**config.mk**
```make
export PLATFORM = ihp-sg13g2
export DESIGN_NAME = menu_scroller_flat
export DESIGN_NICKNAME = d
export VERILOG_FILES = /design/src/rtl/menu_scroller_if.sv /design/src/rtl/menu_scroller.sv /design/src/flat_wrapper.sv
export SDC_FILE = /design/constraint.sdc
export NUM_CORES = 1
export LEC_CHECK = 0
export ABC_AREA = 0
export ABC_CLOCK_PERIOD_IN_PS = 1600
export BUFFER_PORTS_ARGS = -buffer_cell sg13g2_buf_2
export CAP_MARGIN = 0
export CORE_ASPECT_RATIO = 0.6
export CORE_MARGIN = 18
export CORE_UTILIZATION = 35
export DETAILED_ROUTE_END_ITERATION = 8
export HOLD_SLACK_MARGIN = 0.06
export SLEW_MARGIN = 40
export SYNTH_ARGS = -nofsm -noshare
export SYNTH_HDL_FRONTEND = slang
export SYNTH_SLANG_ARGS = --single-unit
export TNS_END_PERCENT = 1
```
**constraint.sdc**
```tcl
create_clock -name clk -period 1.6 [get_ports clk]
set_input_delay 0.08 -clock clk [delete_from_list [all_inputs] [get_ports clk]]
set_output_delay 0.08 -clock clk [all_outputs]
set_load 0.1 [all_outputs]
```
**src/rtl/menu_scroller_if.sv**
```systemverilog
// menu_scroller_if: bundles the game-state input and the scroller outputs.
// The master side (game controller) drives presente; the slave side
// (menu_scroller) returns the four-digit segment word and the wrap pulse.

interface menu_scroller_if;
   logic [2:0]  presente;
   logic [27:0] display_menu;
   logic        scroll_wrap;

   modport master (
      output presente,
      input  display_menu,
      input  scroll_wrap
   );

   modport slave (
      input  presente,
      output display_menu,
      output scroll_wrap
   );
endinterface

```
**src/rtl/menu_scroller.sv**
```systemverilog
// menu_scroller: scrolls a short message right-to-left across four
// active-high 7-segment digits while the game sits in its welcome (WLCM)
// or character-select (CH) screen.  The stream is four blanks followed by
// the five message characters; the window start advances once every
// STEP_DIV clocks.
//
// Build option MENU_LOOP_EN: when defined the window wraps from the last
// stream position back to the all-blank start and scroll_wrap pulses on
// every wrap.  When undefined a single pass is made; the window stops on
// the last four message characters, scroll_wrap pulses once and the step
// counter parks at zero until presente changes or reset.

module menu_scroller #(
   parameter int unsigned STEP_DIV = 6750000
) (
   input  logic           clk,
   input  logic           rst,
   menu_scroller_if.slave bus
);

   localparam logic [2:0]  PRES_WLCM = 3'd1;
   localparam logic [2:0]  PRES_CH   = 3'd2;
   localparam logic [26:0] CNT_LAST  = 27'(STEP_DIV - 1);

`ifdef MENU_LOOP_EN
   localparam logic [3:0]  LAST_POS  = 4'd8;
`else
   localparam logic [3:0]  MSG_LEN   = 4'd5;
`endif

   localparam logic [6:0]  SEG_BLANK = 7'h00;
   localparam logic [6:0]  SEG_H     = 7'h76;
   localparam logic [6:0]  SEG_E     = 7'h79;
   localparam logic [6:0]  SEG_R     = 7'h50;
   localparam logic [6:0]  SEG_O     = 7'h3F;
   localparam logic [6:0]  SEG_L     = 7'h38;
   localparam logic [6:0]  SEG_I     = 7'h06;
   localparam logic [6:0]  SEG_J     = 7'h1E;
   localparam logic [6:0]  SEG_A     = 7'h77;

   logic [26:0] cnt_q;
   logic [26:0] cnt_d;
   logic [3:0]  pos_q;
   logic [3:0]  pos_d;
   logic [2:0]  pres_q;
   logic [27:0] disp_q;
   logic [27:0] disp_d;

   logic        in_menu;
   logic        pres_changed;
   logic        cnt_end;
   logic        pass_done;
   logic        final_step;
   logic        step;

   // Segment code of stream position idx: positions 0..3 are the leading
   // blanks, 4..8 are the message characters of the selected screen.
   function automatic logic [6:0] stream_char(input logic is_ch, input logic [3:0] idx);
      logic [6:0] seg;
      seg = SEG_BLANK;
      if (is_ch) begin
         case (idx)
            4'd4:    seg = SEG_E;
            4'd5:    seg = SEG_L;
            4'd6:    seg = SEG_I;
            4'd7:    seg = SEG_J;
            4'd8:    seg = SEG_A;
            default: seg = SEG_BLANK;
         endcase
      end else begin
         case (idx)
            4'd4:    seg = SEG_H;
            4'd5:    seg = SEG_E;
            4'd6:    seg = SEG_R;
            4'd7:    seg = SEG_O;
            4'd8:    seg = SEG_E;
            default: seg = SEG_BLANK;
         endcase
      end
      return seg;
   endfunction

   // Stream index shown on digit k for window start pos, modulo the
   // nine-entry stream length (pos + k never exceeds 11).
   function automatic logic [3:0] window_idx(input logic [3:0] pos, input logic [1:0] k);
      logic [4:0] sum;
      sum = {1'b0, pos} + {3'b000, k};
      if (sum > 5'd8) begin
         sum = sum - 5'd9;
      end
      return sum[3:0];
   endfunction

   // Decode the screen, spot a presente change and decide whether this
   // cycle is a scroll step and whether that step ends a pass.
   always_comb begin
      in_menu      = (bus.presente == PRES_WLCM) || (bus.presente == PRES_CH);
      pres_changed = (bus.presente != pres_q);
      cnt_end      = (cnt_q == CNT_LAST);
`ifdef MENU_LOOP_EN
      pass_done    = 1'b0;
      final_step   = (pos_q == LAST_POS);
`else
      pass_done    = (pos_q == MSG_LEN);
      final_step   = (pos_q == MSG_LEN - 4'd1);
`endif
      step         = in_menu && !pres_changed && !pass_done && cnt_end;
   end

   // Next step counter and window position: everything restarts on a
   // screen change or outside the menu screens, and a step that lands on
   // a change is dropped because the clear takes priority.
   always_comb begin
      cnt_d = cnt_q + 27'd1;
      pos_d = pos_q;
      if (!in_menu || pres_changed) begin
         cnt_d = '0;
         pos_d = '0;
      end else if (pass_done || cnt_end) begin
         cnt_d = '0;
         if (step) begin
`ifdef MENU_LOOP_EN
            pos_d = final_step ? 4'd0 : pos_q + 4'd1;
`else
            pos_d = pos_q + 4'd1;
`endif
         end
      end
   end

   // Build the four-digit window from the current position, leftmost
   // digit first; outside the menu screens every segment is dark.
   always_comb begin
      disp_d = '0;
      if (in_menu) begin
         for (int k = 0; k < 4; k++) begin
            disp_d = {disp_d[20:0],
                      stream_char(bus.presente == PRES_CH, window_idx(pos_q, 2'(k)))};
         end
      end
   end

   // State and output registers; reset clears everything at once so the
   // display blanks immediately and any pass in flight is abandoned.
   always_ff @(posedge clk or posedge rst) begin
      if (rst) begin
         cnt_q  <= '0;
         pos_q  <= '0;
         pres_q <= '0;
         disp_q <= '0;
      end else begin
         cnt_q  <= cnt_d;
         pos_q  <= pos_d;
         pres_q <= bus.presente;
         disp_q <= disp_d;
      end
   end

   assign bus.display_menu = disp_q;
   assign bus.scroll_wrap  = step && final_step;

endmodule

```
**src/flat_wrapper.sv**
```systemverilog
// flat-port wrapper written by rule: the top's interface ports become plain ports
module menu_scroller_flat 
#(
   parameter int unsigned STEP_DIV = 6750000
)
  (clk, rst, bus_presente, bus_display_menu, bus_scroll_wrap);
  menu_scroller_if bus_i ();
  input  logic clk;
  input  logic rst;
  input wire logic [$bits(bus_i.presente)-1:0] bus_presente;
  output wire logic [$bits(bus_i.display_menu)-1:0] bus_display_menu;
  output wire logic [$bits(bus_i.scroll_wrap)-1:0] bus_scroll_wrap;
  assign bus_i.presente = bus_presente;
  assign bus_display_menu = bus_i.display_menu;
  assign bus_scroll_wrap = bus_i.scroll_wrap;
  menu_scroller #(.STEP_DIV(STEP_DIV)) u_core (.clk(clk), .rst(rst), .bus(bus_i));
endmodule
```
-- Word level (Yosys, flattened, before mapping)
Index checks and enable logic that the tools add are counted.
- flip-flop bits (word level): 62
- bits in latches: 0
- RAM bits: 0
- ROM bits: 0
- input port bits: 5
- output and inout bits: 29
- word-level logic and storage cells: 86
- memories: 0
- add/subtract/negate cells: 9
- $mul: 0
- div/mod/pow operators: 0
- order comparisons: 4
- equal/unequal tests: 26
- shift-type cells: 0
- multiplexer cells: 26
- bitwise operators: 0
- reductions and logical operators: 17
- operator list (cell ; count):
    case mux 7 bit (5 select lines) ; 4
    case mux 7 bit (4 select lines) ; 4
    equality test 4 x 3 -> 1 bit (second input constant) ; 18
    two-way mux 27 bit ; 2
    two-way mux 4 bit ; 11
    two-way mux 28 bit ; 1
    two-way mux 7 bit ; 4
    adder 27 x 1 -> 27 bit (second input constant) ; 1
    equality test 27 x 23 -> 1 bit (second input constant) ; 1
    equality test 4 bit (second input constant) ; 4
    subtractor 4 bit (second input constant) ; 4
    greater-than comparator 5 x 4 -> 1 bit (second input constant) ; 3
    adder 4 x 2 -> 5 bit (second input constant) ; 2
    OR reduction 2 bit ; 4
    adder 4 x 1 -> 5 bit (second input constant) ; 1
    adder 4 x 1 -> 4 bit (second input constant) ; 1
    greater-than comparator 4 bit (second input constant) ; 1
    logical AND 1 bit ; 4
    nonzero test 2 bit ; 2
    equality test 3 x 1 -> 1 bit (second input constant) ; 1
    equality test 3 x 2 -> 1 bit (second input constant) ; 1
    logical NOT 1 bit ; 3
    logical OR 1 bit ; 3
    inequality test 3 bit ; 1
    AND reduction 2 bit ; 1

-- Longest topological paths before layout
- depth in word-level cells: 9
- mapped depth: 7
- gate-level depth less buffers: 5

-- Least setup slack after synthesis
Ideal clock, no wire load.
- kind: flip-flop to output port
- from: reg u_core.cnt_q[20]
- to: out bus_scroll_wrap
- arrival: 2012 ps
- path slack: -492 ps
- cell stages (with the launch flop): 6
- cell sequence: dfrbpq_1 > or4_1 > nor4_1 > nand3_1 > buf_4 > nor4_1
- word-level cells in the longest chain between the ends: 3
- ends and longest elaborated chain (item ; RTL line ; source):
    start, declared ; menu_scroller.sv:41 ; logic [26:0] cnt_q;
    start signal, assigned ; menu_scroller.sv:152 ; cnt_q <= cnt_d;
    equality test 27 x 23 -> 1 bit ; menu_scroller.sv:99 ; cnt_end = (cnt_q == CNT_LAST);
    logical AND 1 bit ; menu_scroller.sv:107 ; step = in_menu && !pres_changed && !pass_done && cnt_end;
    logical AND 1 bit ; menu_scroller.sv:160 ; assign bus.scroll_wrap = step && final_step;
    end, declared ; flat_wrapper.sv:12 ; output wire logic [$bits(bus_i.scroll_wrap)-1:0] bus_scroll_wrap;
No other way between the ends.

-- Worst setup path in the final report
- from: reg u_core.cnt_q[14]
- to: out bus_scroll_wrap
Same word-level chain as after synthesis.

==> results.tsv <==
metric	value	unit
outcome	finished with violations	
failing checks	fanout limit	
wirelength, routed	12430	microns
crit path from	u_core.cnt_q[14]	
Syn Inst Count	389	
CP max stage cell	nor4_2	
worst hold slack	0.1001	ns
Vias	3013	
Iter 0 DRT Violations	157	
worst reg2reg path endpoint	u_core.pos_q[1]	
crit-path cells	nand4_1, buf_2, nor4_2, nand3_1, nor4_2, buf_8	
Sink Count	58	
Die Span Y	138.3	microns
per-cell routed wire length	26.01	microns
post-route clock period utilization	97.40	%
Mapped Nets	394	
crit end category	primary output	
vias in the first global route	3197	
sequential share of the synthesized area	46.57	%
via/cell ratio	6.303	
initial antenna violation count	0	
final number of setup-violating endpoints	0	
critical path data arrival time	1.48	ns
most frequent cell on the critical path	nor4_2	
leakage	620.9	nW
final clock skew	0.006491	ns
cells on worst reg2reg path	9	
Final Hold Fails	0	
Ports	34	
Yosys top cell by area	dfrbpq_1	
Fmax	641.7	MHz
WL Metal2	5590	microns
Worst Max-Slew Pin Slew	0.3858	ns
DRC viols	0	
Yosys warnings	1	
max-fanout violation count	1	
# Taps	0	
CP Depth	6	
CTS tree	done	
Core ar.	16700	sq um
dominant cells by area after synthesis	dfrbpq_1, o21ai_1, nor2_1	
Die Wd	206.5	microns
number of buffers added on ports	33	
Crit Reg-Reg Startpoint	u_core.cnt_q[14]	
row cnt	26	
Final Max Slew Viols	0	
Post-Syn Area	6102	sq um
CP max FO	3	
crit path kind	flop to primary output	
share of the synthesized area in the top cell type	46.57	%
DRT Pass-1 Iters	4	
Peak VDD IR	0.009604	V
clock root buffer	buf_8	
layout cell share with drive strength beyond 1	20.08	%
most common cell in the netlist	dfrbpq_1	
clock-pin slew on the worst setup and hold paths	0.03	ns
Commonest cells post-synth	dfrbpq_1, o21ai_1, nor2_1	
Tmin final	1.558	ns
Placer Congestion	0.4723	
max_cap viols	0	
die area	28550	sq um
crit path to	bus_scroll_wrap	
WP buf/inv	2	
DPL Wire Length	9396	microns
Req. time, crit path	1.52	ns
worst skew pair latency	0.29	ns
largest net degree at the start of global routing	17	
most common flop cell mapped by yosys	dfrbpq_1	
Unique masters post-synth	35	
syn avg cell area	15.69	sq um
WL Metal3	6612	microns
Setup TNS Final	0	ns
global-route wire length before repair	19990	microns
DRT antenna net count	0	
Hold WC Path Type	primary input to asynchronous set/reset pin	
gr ovfl total	0	
CP max stage delay	0.25	ns
Worst setup SP type	flop	
Largest delay share family, worst path	simple AND/OR/NAND/NOR gates	
area delta synth->final	22.18	%
number of CTS-inserted buffers	17	
Initial Utilization	36.54	%
Metal4 WL post-DR	230	microns
FILL cells	990	
Net count, final	479	
synthesized flop and latch total	58	
worst rel slew slack	84.61	%
gr usage total	6.111	%
H-tree depth	4	
clk buf depth	2	
PwrDens	551.5	nW/um^2
R2R Setup Slk	0.15	ns
antenna cells	0	
flip-flops by register name, indices dropped and copies added (netlist names):
name	cells
u_core.pos_q	4
u_core.bus.display_menu	24
u_core.pres_q	3
u_core.cnt_q	27
worst min path at each step:
stage | start | end | slack, ns | cells after the start
global placement | bus_presente[0] | u_core.pres_q[0] | 0.21 | 1
finish | rst | u_core.bus.display_menu[4] | 0.10 | 2
global route | rst | u_core.bus.display_menu[4] | 0.10 | 2
floorplan | bus_presente[0] | u_core.pres_q[0] | 0.11 | 0
detailed placement | bus_presente[2] | u_core.pres_q[2] | 0.22 | 1
CTS | rst | u_core.bus.display_menu[4] | 0.09 | 2
area by class of cell:
| cell class | count | area, sq um | area share (%) |
|---|---|---|---|
| inverter | 15 | 81.65 | 1.095 |
| timing repair buffer | 92 | 780.2 | 10.46 |
| multi-input combinational | 290 | 2963 | 39.74 |
| sequential | 58 | 2849 | 38.21 |
| clock inverter | 6 | 32.66 | 0.4381 |
| clock buffer | 17 | 749.3 | 10.05 |
per-layer routing:
layer | global-route usage [%] | vias up | share of wire, %
Metal3 | 11.96 | 63 | 53
Metal4 | 0 | 0 | 1.8
Metal1 | - | 1563 | -
Metal5 | 0 | - | 0
Metal2 | 12.45 | 1387 | 45
worst register-to-register path: stages (launching register included):
cell      delay [ns]
dfrbpq_1        0.20
nand4_1         0.12
buf_2           0.12
nor4_2          0.16
nand3_1         0.16
buf_1           0.10
buf_1           0.07
buf_1           0.13
nor3_2          0.10
mux2_1          0.17
kinds of logic (layout without fill, tap and decap cells):
logic type                Yosys count  in the layout  synth area share, %
buffers and inverters              41            130                5.472
and+or+nand+nor                   172            172                26.62
AOI/OAI and AO/OA                  89             89                14.38
DFF                                58             58                46.57
muxes                               1              1               0.2974
xor gates and xnor gates           28             28                6.661
power breakdown:
part	switching, W	total, W	internal [W]
combinational	0.0000618	0.0000904	0.0000285
sequential	0.00000103	0.00197	0.00196
clock	0.000551	0.00206	0.00150
total	0.000614	0.00411	0.00350
per-stage QoR:
stage                     util (%)  setup slack, ns  total power [W]  instances  instance area (sq um)
final                        44.64          0.04152         0.004112        478                   7455
after detailed placement     39.02           0.1901         0.002065        444                   6516
after global placement       39.02           0.1838         0.002064        444                   6516
after global routing         44.64         -0.06369         0.004225        478                   7455
after CTS                    44.07         0.004081         0.004143        471                   7359
after floorplan                  -          0.09130         0.002038        389                   6113
timing repair:
item                                    4_1_cts  5_1_grt
endpoints found under the hold margin         4        0
gates cloned                                  0        0
pin swaps                                     1        5
endpoints found under the setup margin        1        1
gates resized for setup                       1        8
setup buffers                                 1        7
hold buffers                                  3        0
cell usage in the layout, fill, tap and decap left out, types with 3 or more instances in the layout:
master | synthesis | final
nor2b_1 | 8 | 7
and2_1 | 4 | 4
nand4_1 | 8 | 8
nor2_2 | 20 | 20
buf_2 | 4 | 38
xor2_1 | 13 | 13
a22oi_1 | 15 | 15
a221oi_1 | 6 | 6
dlygate4sd3_1 | 0 | 3
nor3_1 | 15 | 15
buf_16 | 0 | 16
and3_1 | 3 | 3
dfrbpq_1 | 58 | 54
a21o_1 | 3 | 3
inv_1 | 15 | 21
nand3_1 | 18 | 18
xnor2_1 | 15 | 15
nor2_1 | 33 | 33
or3_1 | 4 | 4
or4_1 | 3 | 3
a21oi_1 | 23 | 23
nand2b_1 | 6 | 6
nor2b_2 | 3 | 4
o21ai_1 | 42 | 42
dfrbpq_2 | 0 | 4
nand2_1 | 30 | 30
nor4_2 | 2 | 5
buf_1 | 18 | 50
No activity file was read; power rests on OpenSTA's default activity.
